**src/rtl/cpu_pkg.sv**
```systemverilog
// Shared CPU constants: data word width, stack opcodes and the default call stack depth.
package cpu_pkg;
  localparam int WORD_W      = 16;
  localparam int STACK_DEPTH = 16;

  // The decoder compares instr[14:9] against these to raise push/pop.
  localparam logic [5:0] OP_PSH = 6'b101000;
  localparam logic [5:0] OP_POP = 6'b101001;
endpackage

```
**src/rtl/call_stack_if.sv**
```systemverilog
// Decoder/ALU-facing bundle for the call stack: strobes, data in, and top-of-stack/status out.
interface call_stack_if
  import cpu_pkg::*;
#(
  parameter int WIDTH = WORD_W,
  parameter int DEPTH = STACK_DEPTH
);
  localparam int PTR_W = $clog2(DEPTH);

  logic             enable;
  logic             push;
  logic             pop;
  logic             clear;
  logic [WIDTH-1:0] din;
  logic [WIDTH-1:0] stackout;
  logic [PTR_W:0]   count;
  logic             empty;
  logic             full;
  logic             overflow;
  logic             underflow;

  modport master (
    output enable, push, pop, clear, din,
    input  stackout, count, empty, full, overflow, underflow
  );

  modport slave (
    input  enable, push, pop, clear, din,
    output stackout, count, empty, full, overflow, underflow
  );
endinterface

```
**src/rtl/call_stack_stack_mem.sv**
```systemverilog
// Stack storage: synchronous-write, asynchronous-read register array with no reset.
module stack_mem #(
  parameter int WIDTH = 16,
  parameter int DEPTH = 16,
  localparam int ADDR_W = $clog2(DEPTH)
) (
  input  logic              clk,
  input  logic              wr_en,
  input  logic [ADDR_W-1:0] wr_addr,
  input  logic [WIDTH-1:0]  wr_data,
  input  logic [ADDR_W-1:0] rd_addr,
  output logic [WIDTH-1:0]  rd_data
);
  logic [WIDTH-1:0] mem [DEPTH];

  always_ff @(posedge clk) begin
    if (wr_en) mem[wr_addr] <= wr_data;
  end

  assign rd_data = mem[rd_addr];
endmodule

```
**src/rtl/call_stack.sv**
```systemverilog
// Hardware LIFO between the ALU result bus and the register file; owns the stack pointer,
// push/pop priority and the sticky overflow/underflow debug flags.
module call_stack
  import cpu_pkg::*;
#(
  parameter int WIDTH = WORD_W,
  parameter int DEPTH = STACK_DEPTH
) (
  input  logic         clk,
  input  logic         reset,
  call_stack_if.slave  bus
);
  localparam int PTR_W = $clog2(DEPTH);
  localparam logic [PTR_W:0] FULL_CNT = (PTR_W+1)'(DEPTH);
  localparam logic [PTR_W:0] ONE      = (PTR_W+1)'(1);

  logic [PTR_W:0]   sp;
  logic [PTR_W:0]   sp_dec;
  logic             is_empty;
  logic             is_full;
  logic             do_push;
  logic             do_pop;
  logic             wr_en;
  logic [PTR_W-1:0] wr_addr;
  logic [WIDTH-1:0] rd_data;
  logic             overflow_q;
  logic             underflow_q;

  assign sp_dec   = sp - ONE;
  assign is_empty = (sp == '0);
  assign is_full  = (sp == FULL_CNT);

  // enable is active low; reset and clear both swallow any strobe in their cycle.
  assign do_push = !reset && !bus.clear && !bus.enable && bus.push;
  assign do_pop  = !reset && !bus.clear && !bus.enable && bus.pop;

  // Push+pop on a non-empty stack rewrites the top in place; otherwise writes land at sp.
  assign wr_en   = do_push && (do_pop || !is_full);
  assign wr_addr = (do_pop && !is_empty) ? sp_dec[PTR_W-1:0] : sp[PTR_W-1:0];

  stack_mem #(.WIDTH(WIDTH), .DEPTH(DEPTH)) u_mem (
    .clk     (clk),
    .wr_en   (wr_en),
    .wr_addr (wr_addr),
    .wr_data (bus.din),
    .rd_addr (sp_dec[PTR_W-1:0]),
    .rd_data (rd_data)
  );

  always_ff @(posedge clk) begin
    if (reset || bus.clear) begin
      sp          <= '0;
      overflow_q  <= 1'b0;
      underflow_q <= 1'b0;
    end else if (do_push && do_pop) begin
      if (is_empty) begin
        sp          <= ONE;
        underflow_q <= 1'b1;
      end
    end else if (do_push) begin
      if (is_full) overflow_q <= 1'b1;
      else         sp         <= sp + ONE;
    end else if (do_pop) begin
      if (is_empty) underflow_q <= 1'b1;
      else          sp          <= sp_dec;
    end
  end

  // Stale entries below an empty stack are never exposed.
  assign bus.stackout  = is_empty ? '0 : rd_data;
  assign bus.count     = sp;
  assign bus.empty     = is_empty;
  assign bus.full      = is_full;
  assign bus.overflow  = overflow_q;
  assign bus.underflow = underflow_q;
endmodule

```
**src/flat_wrapper.sv**
```systemverilog
// flat-port wrapper written by rule: the top's interface ports become plain ports
module call_stack_flat import cpu_pkg::*;
#(
  parameter int WIDTH = WORD_W,
  parameter int DEPTH = STACK_DEPTH
)
  (clk, reset, bus_enable, bus_push, bus_pop, bus_clear, bus_din, bus_stackout, bus_count, bus_empty, bus_full, bus_overflow, bus_underflow);
  call_stack_if #(.WIDTH(WIDTH), .DEPTH(DEPTH)) bus_i ();
  input  logic clk;
  input  logic reset;
  input wire logic [$bits(bus_i.enable)-1:0] bus_enable;
  input wire logic [$bits(bus_i.push)-1:0] bus_push;
  input wire logic [$bits(bus_i.pop)-1:0] bus_pop;
  input wire logic [$bits(bus_i.clear)-1:0] bus_clear;
  input wire logic [$bits(bus_i.din)-1:0] bus_din;
  output wire logic [$bits(bus_i.stackout)-1:0] bus_stackout;
  output wire logic [$bits(bus_i.count)-1:0] bus_count;
  output wire logic [$bits(bus_i.empty)-1:0] bus_empty;
  output wire logic [$bits(bus_i.full)-1:0] bus_full;
  output wire logic [$bits(bus_i.overflow)-1:0] bus_overflow;
  output wire logic [$bits(bus_i.underflow)-1:0] bus_underflow;
  assign bus_i.enable = bus_enable;
  assign bus_i.push = bus_push;
  assign bus_i.pop = bus_pop;
  assign bus_i.clear = bus_clear;
  assign bus_i.din = bus_din;
  assign bus_stackout = bus_i.stackout;
  assign bus_count = bus_i.count;
  assign bus_empty = bus_i.empty;
  assign bus_full = bus_i.full;
  assign bus_overflow = bus_i.overflow;
  assign bus_underflow = bus_i.underflow;
  call_stack #(.WIDTH(WIDTH), .DEPTH(DEPTH)) u_core (.clk(clk), .reset(reset), .bus(bus_i));
endmodule
```
**config.mk**
```make
export PLATFORM = asap7
export DESIGN_NAME = call_stack_flat
export DESIGN_NICKNAME = d
export VERILOG_FILES = /design/src/rtl/cpu_pkg.sv /design/src/rtl/call_stack_if.sv /design/src/rtl/call_stack_stack_mem.sv /design/src/rtl/call_stack.sv /design/src/flat_wrapper.sv
export SDC_FILE = /design/constraint.sdc
export NUM_CORES = 1
export LEC_CHECK = 0
export BUFFER_PORTS_ARGS = -buffer_cell BUFx2_ASAP7_75t_R
export CORE_MARGIN = 1.5
export CORE_UTILIZATION = 33
export CORNER = BC
export DETAILED_ROUTE_END_ITERATION = 8
export SLEW_MARGIN = 20
export SYNTH_ARGS = -nofsm -noshare
export SYNTH_HDL_FRONTEND = slang
export SYNTH_SLANG_ARGS = --single-unit
export TNS_END_PERCENT = 50
```
**constraint.sdc**
```tcl
# times in ps, capacitances in fF
create_clock -name clk -period 290 [get_ports clk]
set_input_delay 29 -clock clk [delete_from_list [all_inputs] [get_ports clk]]
set_output_delay 29 -clock clk [all_outputs]
set_load 0.5 [all_outputs]
```
* Word-level counts from Yosys, hierarchy flattened
Memories as Yosys holds them, arrays and structs flattened.
Cells that the tools add are included.
** Word-level totals
- Bits in registers :: 7
- Bits in writable memories :: 256
- Input port bits :: 22
- Output and inout bits :: 25
- Logic and storage cells :: 46
- Memories kept :: 1
** Memories
- u_core.u_mem.mem :: depth 16, width 16, rd ports 1, clocked after memory_dff 0, write ports 1, line call_stack_stack_mem.sv:14 : logic [WIDTH-1:0] mem [DEPTH];
** Operators by class
- Add/sub/neg operators :: 2
- Equal/unequal tests :: 5
- Muxes and demuxes :: 14
- Bitwise gates (word level) :: 1
- Reduce and logical (&&, ||, !) cells :: 20
** Operators with widths (count)
- $mux W5 :: 6
- $mux W16 :: 1
- $logic_and A1 B1 Y1 :: 7
- $mux W1 :: 6
- $ne A3 B3 Y1 const B :: 2
- $add A5 B1 Y5 const B :: 1
- $eq A5 B5 Y1 const B :: 1
- $logic_not A1 Y1 :: 5
- $logic_not A5 Y1 :: 1
- $sub A5 B1 Y5 const B :: 1
- $mux W4 :: 1
- $reduce_and A4 Y1 :: 1
- $reduce_and A3 Y1 :: 1
- $reduce_bool A3 Y1 :: 1
- $logic_or A1 B1 Y1 :: 2
- $ne A2 B1 Y1 const B :: 1
- $ne A2 B2 Y1 const B :: 1
- $reduce_and A2 Y1 :: 1
- $reduce_bool A2 Y1 :: 1
- $not A1 Y1 :: 1

* Logic depth before layout (Yosys ltp)
Gate-level depths: netlist of the first run.
- Word-level depth :: 8
- Gate-level depth with buffers :: 11
- Depth with buffers taken out :: 7

* Hierarchy
A second synthesis of the first run with hierarchy kept.
** Unflattened totals
- Cells, all modules :: 1442
- Area, all modules :: 185.356 um2
** Modules (own cells, without submodules)
- stack_mem :: times used 1, cells an instance 1350, area an instance 175.339 um2, sequential area each 74.650 um2
- call_stack :: times used 1, cells an instance 92, area an instance 10.016 um2, sequential area each 2.041 um2

* Worst setup path before layout of the first run
OpenSTA, ideal clock, no wires.
- Kind :: register -> register
- From :: reg u_core.sp[2], in the netlist u_core.bus.count[2]
- To :: mem u_core.u_mem.mem[11][10]
- Setup time :: 15.0 ps
- Data arrival time :: 236.8 ps
- Data required time :: 275.0 ps
- Path slack :: 38.1 ps
- Stages on the path, launching flop included :: 11
- Buffers on the path :: 3
- Clock period less this slack :: 251.9 ps
- Cell sequence :: DFFHQNx1 BUFx6f NAND3x2 OR3x1 BUFx6f INVx3 OR4x1 AOI211x1 NAND2x1 BUFx2 AO21x2
** Between the ends
- Cells in the longest elaborated chain, start to end :: 6
- Elaborated cells on any way between the ends :: 11
- Those cells by class :: 1 x add/sub; 1 x eq/ne; 3 x mux; 6 x reduce/logical
** RTL lines
- from (decl) :: line call_stack.sv:17 : logic [PTR_W:0] sp;
- from (signal assigned) :: line call_stack.sv:62 : else sp <= sp + ONE;
- from (signal assigned) :: line call_stack.sv:65 : else sp <= sp_dec;
- $eq A5 B5 Y1 :: line call_stack.sv:31 : assign is_full = (sp == FULL_CNT);
- $logic_not A1 Y1 :: line call_stack.sv:38 : assign wr_en = do_push && (do_pop || !is_full);
- $logic_or A1 B1 Y1 :: line call_stack.sv:38
- $logic_and A1 B1 Y1 :: line call_stack.sv:38
- $mux W1 :: line call_stack_stack_mem.sv:17 : if (wr_en) mem[wr_addr] <= wr_data;
- $mux W1 (not written as such) :: line call_stack_stack_mem.sv:17
- to (decl) :: line call_stack_stack_mem.sv:14
Parallel ways exist; a longest one is shown, timed or not.

* Worst setup path after layout of the first run
- From :: reg u_core.sp[1], in the netlist u_core.bus.count[1]
- To :: out bus_stackout[12]
** Between the ends
- Cells in the longest elaborated chain, start to end :: 3
- Elaborated cells on any way between the ends :: 4
- Those cells by class :: 1 x add/sub; 1 x mux; 1 x reduce/logical; 1 x memory
** RTL lines
- $sub A5 B1 Y5 :: line call_stack.sv:29 : assign sp_dec = sp - ONE;
- $mem_v2 Z16 W16
- $mux W16 * :: line call_stack.sv:70 : assign bus.stackout = is_empty ? '0 : rd_data;
- to (decl) :: line flat_wrapper.sv:16 : output wire logic [$bits(bus_i.stackout)-1:0] bus_stackout;
Every way passes the cells marked *; elsewhere a longest branch is shown, timed or not.

==> flow_metrics.env, run 1 <==
export IMPL_slew_violations=0
export IMPL_max_freq_ghz=3.23
export IMPL_place_inst=1597
export IMPL_core_rowCount=88
export IMPL_cts_buffers=15
export IMPL_wl_per_cell_um=3.20
export IMPL_yosysSeqAreaShare_pct=40.7
export IMPL_overflow=0
export IMPL_worstHoldPathType="input port to flop"
export IMPL_post_synth_top_area_cell="DFFHQNx1"
export IMPL_first_global_vias=12700
export IMPL_io_pins=47
export IMPL_drtIter0Drc=374
export IMPL_critPathMaxFanout=15
export IMPL_power_total_mw=2.77
export IMPL_core_sq_um=567
export IMPL_die_w_um=26.9
export IMPL_rsz0062_at_grt="yes"
export IMPL_grt_util_all_layers_pct=8.40
export IMPL_fp_dieH_um=26.9
export IMPL_first_pass_iters=4
export IMPL_busiest_layer="M2"
export IMPL_netlist_area_sq_um=188
export IMPL_p_leak_nw=149
export IMPL_path_clk_slew_ps=16
export IMPL_clock_latency_ps=66
export IMPL_final_layout_size_suffix_gt1_share_pct=29.9
export IMPL_crit_required_ps=261
export IMPL_clk_path_buf_depth=3
export IMPL_grt_pass1_wl_um=7670
export IMPL_ys_top_cells_by_area="DFFHQNx1 (41%), AO21x1 (13%), AOI21x1 (8.4%)"
export IMPL_arrival_ps=280
export IMPL_nFillCells=2588
export IMPL_antenna_left=0
export IMPL_use_m3_pct=17.1
export IMPL_timing_slew_headroom_pct=71.9
export IMPL_whs_ps=4.34
export IMPL_vdd_drop_max_uv=5220
export IMPL_cap_violations=0
export IMPL_critPathMaxStageDelay_ps=53
export IMPL_viasPerCell=8.61
export IMPL_period_minus_slack_ps=309
export IMPL_antenna_cells=0
export IMPL_drc=0
export IMPL_ys_seq_elements=263
export IMPL_slowest_stage="DFFHQNx2"
export IMPL_synth_main_ff_cell="DFFHQNx1"
export IMPL_endpoint_kind="output port"
export IMPL_finalCritPeriodShare_pct=107
export IMPL_yosysMostFrequentCell="AO21x1"
export IMPL_dp_slack_ps=17.1
export IMPL_yosys_warnings=1
export IMPL_route_vias_total=14400
export IMPL_area_growth_pct=9.34
export IMPL_setup_violations=16
export IMPL_gp_congestion=0.570
export IMPL_syn_nets=1461
export IMPL_wl_um=5330
export IMPL_crit_chain="BUFx6f, NAND2x2, AND2x4, BUFx12f, OA222x2, AOI211x1, OA21x2, BUFx3"
export IMPL_cts_tree="built"
export IMPL_tightest_slew_ps=90.1
export IMPL_path_delay_family="compound AO/OA/AOI/OAI gates"
export IMPL_placed_cell_area_sq_um=193
export IMPL_ys_types=39
export IMPL_worstSetupPathType="flop to output port"
export IMPL_syn_mean_instance_area_sq_um=0.131
export IMPL_instances_no_fill=1669
export IMPL_synth_top_cell_area_share_pct=40.7
export IMPL_start_kind="flop"
export IMPL_dp_hpwl_um=3270
export IMPL_hold_viol_final=0
export IMPL_start_util_pct=33.2
export IMPL_cts_sinks=263
export IMPL_setup_slack_ps=-19.5
export IMPL_m4_usage_pct=1.54
export IMPL_fin_skew_ps=6.13
export IMPL_grtUsagem2_pct=20.6
export IMPL_grt_max_degree=30
export IMPL_die_area_sq_um=723
export IMPL_fin_area_sq_um=206
export IMPL_status="complete, but fails checks"
export IMPL_violations="setup timing"
export IMPL_htreeDepth=1
export IMPL_synth_cells=1439
export IMPL_cp_num_buf_inv=3
export IMPL_root_buffer="BUFx8"
export IMPL_synth_commonest_cells="AO21x1 (275), DFFHQNx1 (263), INVx1 (143)"
export IMPL_powerDensity_nw_per_um2=13400
export IMPL_ys_async_sr_fraction_pct=0
export IMPL_final_nets=1509
export IMPL_numPortBuffers=46
==> layout make-up <==
type | count | area (sq um) | share of cell area (%)
Tap cell | 176 | 5.13 | 2.49
Sequential cell | 263 | 76.7 | 37.3
Multi-Input combinational cell | 885 | 94.5 | 45.9
Timing Repair Buffer | 176 | 17.8 | 8.62
Clock buffer | 19 | 4.87 | 2.36
Inverter | 146 | 6.52 | 3.16
Clock inverter | 4 | 0.423 | 0.205
==> path summary, 6_finish.rpt <==
kind,start,endpoint,slack [ps],cells past startpoint
hold reg to reg,u_core.u_mem.mem[9][14],u_core.u_mem.mem[9][14],45,2
setup / recovery,u_core.bus.count[1],bus_stackout[12],-19,8
hold / removal,bus_pop,u_core.bus.underflow,4,3
setup reg to reg,u_core.bus.count[0],u_core.u_mem.mem[14][13],3,10
==> report_power, final <==
part,internal (mW),switching [mW],leakage [nW],total [mW]
logic,0.153,0.145,105,0.297
registers,1.45,0.0378,38.9,1.49
clock network,0.477,0.503,5.12,0.980
==> registers in the layout, summed over array words and instances (netlist names) <==
name                  cells
u_core.bus.overflow       1
u_core.u_mem.mem        256
u_core.bus.count          5
u_core.bus.underflow      1
==> routing by layer <==
layer	wire length, um	up-vias
M6	0	0
M3	2550	1032
M7	0	-
M5	127	0
M2	2080	8032
M1	-	5201
M4	569	109
==> cells by family (layout without fill, tap and decap cells) <==
logic type	after synthesis	in the layout	synth area share (%)
and+or+nand+nor	271	271	13.7
xor gates and xnor gates	4	4	0.341
DFF	263	263	40.7
AOI/OAI and AO/OA	610	610	35.6
buffers and inverters	291	345	9.68
==> timing repair <==
action,4_1_cts,5_1_grt
endpoints found under the hold margin,99,0
setup buffers,16,3
pin swaps,11,16
hold buffers,21,0
resized for setup,55,27
setup endpoints to repair,16,16
cloned,3,6
==> through the flow <==
| step | utilization, % | setup TNS [ps] |
|---|---|---|
| 6_report | 36.3 | -255 |
| 2_1_floorplan | - | 0 |
| 5_1_grt | 36.3 | -312 |
| 3_5_place_dp | 34.1 | 0 |
| 4_1_cts | 36.0 | -193 |
| 3_3_place_gp | 34.1 | 0 |
==> cell usage in the layout (no fill, tap or decap), drive strengths merged <==
cell type  instances
AND2              68
AND3              70
AND4              74
AND5               1
AO21             323
AO221             16
AO31               1
AO32               1
AOI21            135
AOI211            16
AOI221             1
BUF              195
DFFHQN           263
INV              150
NAND2             26
NAND3              5
NOR2               1
NOR3               2
OA21              12
OA211             21
OA22              44
OA222             27
OA31               2
OA33               2
OAI21              7
OAI22              2
OR2                2
OR3               15
OR4                7
XNOR2              4
==> worst min-delay path: stages <==
cell and delay (ps):
BUFx2 20, AND3x1 15, OA21x2 16
(Power assumes the default switching activity.)
==> inputs of run 2 (changes only) <==
--- a/config.mk
+++ b/config.mk
@@ -6,10 +6,13 @@
 export NUM_CORES = 1
 export LEC_CHECK = 0
 export BUFFER_PORTS_ARGS = -buffer_cell BUFx2_ASAP7_75t_R
+export CELL_PAD_IN_SITES_DETAIL_PLACEMENT = 1
+export CELL_PAD_IN_SITES_GLOBAL_PLACEMENT = 2
 export CORE_MARGIN = 1.5
 export CORE_UTILIZATION = 33
 export CORNER = BC
 export DETAILED_ROUTE_END_ITERATION = 8
+export PLACE_DENSITY_LB_ADDON = 0.1
 export SLEW_MARGIN = 20
 export SYNTH_ARGS = -nofsm -noshare
 export SYNTH_HDL_FRONTEND = slang
==> run 2 against run 1 <==
The run still ends with setup timing unresolved. First-iteration DRC count decreased by 19%. Utilization increased by 1.0 points. Global-route usage increased by 1.9 points. Design area increased by 2.8%. Clock power increased by 16%. Clock-buffer cell count increased by 6. Highest routed layer unchanged.
==> flow_metrics.env, run 2 (synthesized netlist as in run 1, its figures left out) <==
export IMPL_status="complete, but fails checks"
export IMPL_violations="setup timing"
export IMPL_first_pass_iters=4
export IMPL_crit_required_ps=261
export IMPL_worstSetupPathType="flop to output port"
export IMPL_fin_area_sq_um=212
export IMPL_grt_max_degree=27
export IMPL_core_sq_um=567
export IMPL_dp_slack_ps=18.3
export IMPL_viasPerCell=8.65
export IMPL_whs_path_depth=3
export IMPL_grt_pass1_wl_um=8960
export IMPL_powerDensity_nw_per_um2=13900
export IMPL_first_global_vias=13000
export IMPL_antenna_cells=0
export IMPL_grt_util_all_layers_pct=10.3
export IMPL_fp_dieH_um=26.9
export IMPL_cts_tree="built"
export IMPL_wl_per_cell_um=3.73
export IMPL_critPathMaxFanout=7
export IMPL_final_nets=1549
export IMPL_die_area_sq_um=723
export IMPL_slew_violations=0
export IMPL_rsz0062_at_grt="yes"
export IMPL_die_w_um=26.9
export IMPL_hp_start="bus_din[4]"
export IMPL_drtIter0Drc=303
export IMPL_start_util_pct=33.2
export IMPL_cts_buffers=17
export IMPL_path_clk_slew_ps=13
export IMPL_worstHoldEndpoint="u_core.u_mem.mem[4][4]"
export IMPL_hold_viol_final=0
export IMPL_route_vias_total=14800
export IMPL_nFillCells=3199
export IMPL_root_buffer="BUFx8"
export IMPL_final_layout_size_suffix_gt1_share_pct=32.1
export IMPL_top_register="u_core.u_mem.mem"
export IMPL_antenna_left=0
export IMPL_htreeDepth=1
export IMPL_core_rowCount=88
export IMPL_gp_congestion=0.550
export IMPL_setup_slack_ps=-16.2
export IMPL_place_inst=1615
export IMPL_worstHoldPathType="input port to flop"
export IMPL_io_pins=47
export IMPL_final_common_cell="AO21x1"
export IMPL_rr_worst_depth=10
export IMPL_multi_input_area_sq_um=94.1
export IMPL_area_growth_pct=12.4
export IMPL_clock_latency_ps=68
export IMPL_wl_um=6390
export IMPL_regToRegSetupSlack_ps=10
export IMPL_cap_violations=0
export IMPL_clk_path_buf_depth=3
export IMPL_finalCritPeriodShare_pct=106
export IMPL_drc=0
export IMPL_dp_hpwl_um=3960
export IMPL_fin_skew_ps=6.46
export IMPL_vdd_drop_max_uv=4250
export IMPL_endpoint_kind="output port"
export IMPL_r2r_start="u_core.bus.count[1]"
export IMPL_seq_area_sq_um=76.7
export IMPL_instances_no_fill=1714
export IMPL_p_leak_nw=156
export IMPL_cts_sinks=263
export IMPL_timing_slew_headroom_pct=73.9
export IMPL_final_cell_mix="AO21x1 (274), DFFHQNx1 (260), INVx1 (140), AOI21x1 (135), BUFx3 (92)"
export IMPL_setup_violations=16
export IMPL_power_total_mw=2.94
export IMPL_start_kind="flop"
export IMPL_period_minus_slack_ps=306
export IMPL_tightest_slew_ps=83.6
export IMPL_whs_ps=5.51
export IMPL_arrival_ps=277
export IMPL_numPortBuffers=46
export IMPL_overflow=0
export IMPL_reg2reg_to="u_core.u_mem.mem[4][6]"
export IMPL_placed_cell_area_sq_um=196
export IMPL_largest_reg_flops=256
export IMPL_max_freq_ghz=3.27
export IMPL_setup_tns_ps=-200
export IMPL_final_util_pct=37.3
[run 2: cell type report]
cell class / instances / area share [%]
multi-input combinational: 885 / 44.5
sequential: 263 / 36.3
timing repair buffer: 214 / 10.5
inverter: 146 / 3.09
clock buffer: 25 / 2.91
tap: 176 / 2.43
clock inverter: 5 / 0.324
[run 2: what timing repair did]
action	4_1_cts	5_1_grt
setup endpoints to repair	16	17
cloned	7	0
resized for setup	67	8
hold buffers	21	0
setup buffers	36	5
pin swaps	14	8
hold endpoints to repair	144	0
[run 2: power breakdown]
part	internal, mW	total, mW	switching (mW)
combinational	0.154	0.308	0.154
clock	0.601	1.14	0.542
sequential	1.45	1.49	0.0382
total	2.21	2.94	0.734
[run 2: worst max-delay path by stage]
stage          cells past startpoint                  endpoint           startpoint
6_report                           8           bus_stackout[6]  u_core.bus.count[1]
3_5_place_dp                       7    u_core.u_mem.mem[5][1]  u_core.bus.count[0]
2_1_floorplan                     10  u_core.u_mem.mem[11][10]  u_core.bus.count[2]
3_3_place_gp                       7          bus_stackout[15]  u_core.bus.count[0]
5_1_grt                            8           bus_stackout[6]  u_core.bus.count[1]
4_1_cts                            7          bus_stackout[11]  u_core.bus.count[1]
[run 2: worst max-delay path, stage by stage (launching register included)]
cell and delay [ps]:
DFFHQNx2 49, BUFx6f 19, AND2x4 19, AND2x4 21, BUFx12f 15, OA222x2 27, AOI211x1 18, OA21x2 22
BUFx3 13
[run 2: layer usage]
layer / wire (um) / track usage (%)
M2: 2790 / 25.6
M3: 3070 / 21.0
M4: 453 / 1.85
M5: 77 / 1.16
M6: 0 / 0
M7: 0 / 0
==> inputs of run 3 (changes only) <==
--- a/config.mk
+++ b/config.mk
@@ -5,13 +5,14 @@
 export SDC_FILE = /design/constraint.sdc
 export NUM_CORES = 1
 export LEC_CHECK = 0
-export BUFFER_PORTS_ARGS = -buffer_cell BUFx2_ASAP7_75t_R
-export CELL_PAD_IN_SITES_DETAIL_PLACEMENT = 1
-export CELL_PAD_IN_SITES_GLOBAL_PLACEMENT = 2
+export BUFFER_PORTS_ARGS = -buffer_cell BUFx4_ASAP7_75t_R
+export CELL_PAD_IN_SITES_DETAIL_PLACEMENT = 0
+export CELL_PAD_IN_SITES_GLOBAL_PLACEMENT = 1
 export CORE_MARGIN = 1.5
 export CORE_UTILIZATION = 33
 export CORNER = BC
 export DETAILED_ROUTE_END_ITERATION = 8
+export GPL_ROUTABILITY_DRIVEN = 0
 export PLACE_DENSITY_LB_ADDON = 0.1
 export SLEW_MARGIN = 20
 export SYNTH_ARGS = -nofsm -noshare
==> run 3 against run 2 <==
Via count fell by 1.9%. Power fell by 0.83%. Die area did not move. Critical path type unchanged. Setup slack got worse by 4.8 ps. The flow still finishes with violations (setup timing). Critical path depth did not move. Largest cell class unchanged. Routed wire length fell by 1.7%. Sequential power barely moved. Clock-buffer cell count rose by 1. Non-clock buffer count fell by 2.
==> flow_metrics.env, run 3 (synthesized netlist as in run 1, its figures left out) <==
export IMPL_fin_skew_ps=6.91
export IMPL_largest_reg_flops=256
export IMPL_period_minus_slack_ps=311
export IMPL_max_freq_ghz=3.22
export IMPL_rr_worst_depth=11
export IMPL_clk_path_buf_depth=3
export IMPL_core_rowCount=88
export IMPL_first_pass_iters=4
export IMPL_antenna_left=0
export IMPL_whs_path_depth=3
export IMPL_clock_latency_ps=68
export IMPL_comb_power_share_pct=10.6
export IMPL_fp_dieH_um=26.9
export IMPL_critPathMaxFanout=12
export IMPL_cts_sinks=263
export IMPL_start_kind="flop"
export IMPL_slew_violations=0
export IMPL_drc=0
export IMPL_final_common_cell="AO21x1"
export IMPL_area_growth_pct=12.7
export IMPL_r2r_start="u_core.bus.count[0]"
export IMPL_power_frac_clock_pct=38.3
export IMPL_wl_m3_um=3120
export IMPL_htreeDepth=1
export IMPL_m2_length_um=2660
export IMPL_cts_tree="built"
export IMPL_placed_cell_area_sq_um=195
export IMPL_crit_required_ps=261
export IMPL_tightest_slew_ps=86.1
export IMPL_status="complete, but fails checks"
export IMPL_dp_hpwl_um=3840
export IMPL_final_cell_mix="AO21x1 (274), DFFHQNx1 (261), INVx1 (140), AOI21x1 (135), BUFx3 (82)"
export IMPL_wl_um=6280
export IMPL_slowest_stage="DFFHQNx1"
export IMPL_p_sw_share_pct=25.1
export IMPL_top_register="u_core.u_mem.mem"
export IMPL_numPortBuffers=46
export IMPL_setup_slack_ps=-21.0
export IMPL_viasPerCell=8.50
export IMPL_worstSetupPathType="flop to output port"
export IMPL_nFillCells=2705
export IMPL_endpoint_kind="output port"
export IMPL_cap_violations=0
export IMPL_start_util_pct=33.2
export IMPL_cts_buffers=17
export IMPL_hp_start="bus_din[1]"
export IMPL_reg2reg_to="u_core.u_mem.mem[11][9]"
export IMPL_multi_input_area_sq_um=94.4
export IMPL_path_clk_slew_ps=16
export IMPL_grt_util_all_layers_pct=9.99
export IMPL_grt_max_degree=32
export IMPL_root_buffer="BUFx8"
export IMPL_powerDensity_nw_per_um2=13700
export IMPL_vdd_drop_max_uv=4390
export IMPL_die_area_sq_um=723
export IMPL_arrival_ps=282
export IMPL_finalCritPeriodShare_pct=107
export IMPL_seq_power_share_pct=51.0
export IMPL_die_w_um=26.9
export IMPL_io_pins=47
export IMPL_grt_pass1_wl_um=8740
export IMPL_fin_area_sq_um=212
export IMPL_violations="setup timing"
export IMPL_p_leak_nw=156
export IMPL_timing_slew_headroom_pct=73.1
export IMPL_critPathLaunch="u_core.bus.count[0]"
export IMPL_internal_power_mw=2.18
export IMPL_wl_per_cell_um=3.67
export IMPL_whs_ps=3.39
export IMPL_seq_area_sq_um=76.7
export IMPL_drtIter0Drc=238
export IMPL_crit_chain="BUFx6f, NAND2x2, AND2x4, BUFx6f, OA222x2, AOI211x1, OA21x2, BUFx4"
export IMPL_final_layout_size_suffix_gt1_share_pct=31.9
export IMPL_worstHoldEndpoint="u_core.u_mem.mem[2][1]"
export IMPL_first_global_vias=12600
export IMPL_dp_slack_ps=17.3
export IMPL_hold_viol_final=0
export IMPL_antenna_cells=0
export IMPL_setup_violations=16
export IMPL_m4_length_um=413
export IMPL_worstHoldPathType="input port to flop"
export IMPL_overflow=0
export IMPL_route_vias_total=14600
export IMPL_final_nets=1547
export IMPL_rsz0062_at_grt="yes"
export IMPL_power_switching_mw=0.732
export IMPL_crit_top_cell="BUFx6f"
export IMPL_regToRegSetupSlack_ps=3
export IMPL_core_sq_um=567
export IMPL_critPathMaxStageDelay_ps=47
run 3: what timing repair did:
action,4_1_cts,5_1_grt
pin swaps,18,18
setup endpoints to repair,16,113
gates resized for setup,72,23
endpoints found under the hold margin,210,0
hold buffers,28,0
cloned,7,3
setup buffers,31,13
run 3: metal layers:
| metal | track usage (%) | share of wire (%) |
|---|---|---|
| M2 | 24.2 | 42 |
| M3 | 20.9 | 50 |
| M7 | 0 | 0 |
| M4 | 1.89 | 6.6 |
| M6 | 0 | 0 |
| M5 | 1.15 | 1.4 |
run 3: stage by stage:
stage	setup TNS, ps	std cells	utilization, %	power (mW)
2_1_floorplan	0	1439	-	1.76
3_3_place_gp	0	1601	34.5	1.82
3_5_place_dp	0	1601	34.5	1.82
4_1_cts	-238	1696	37.1	2.92
5_1_grt	-382	1712	37.4	2.97
6_report	-268	1712	37.4	2.92
run 3: worst max-delay path by stage:
stage | slack [ps] | end | depth (start not counted)
finish | -21 | bus_stackout[12] | 8
global placement | 20 | u_core.u_mem.mem[2][13] | 8
CTS | -17 | bus_stackout[3] | 9
global route | -28 | bus_stackout[3] | 9
floorplan | 38 | u_core.u_mem.mem[11][10] | 10
detailed placement | 17 | u_core.u_mem.mem[2][13] | 8
run 3: power groups by stage:
stage                     sequential, mW  clock [mW]  combinational, mW
after floorplan                     1.53           0              0.229
after global placement              1.54           0              0.284
after detailed placement            1.54           0              0.284
after CTS                           1.49        1.12              0.307
after global routing                1.49        1.16              0.323
final                               1.49        1.12              0.310
run 3: critical path: cells and delay by family (launching register included):
family                 cells  cell delay, ps
AOI/OAI and AO/OA          3              69
buffers and inverters      3              56
DFF                        1              47
and+or+nand+nor            2              33
run 3: layout make-up:
cell class                      count  area share (%)
Timing Repair Buffer              212            10.8
Clock buffer                       26            2.83
Inverter                          146            3.08
Sequential cell                   263            36.2
Clock inverter                      4           0.199
Tap cell                          176            2.42
Multi-Input combinational cell    885            44.5
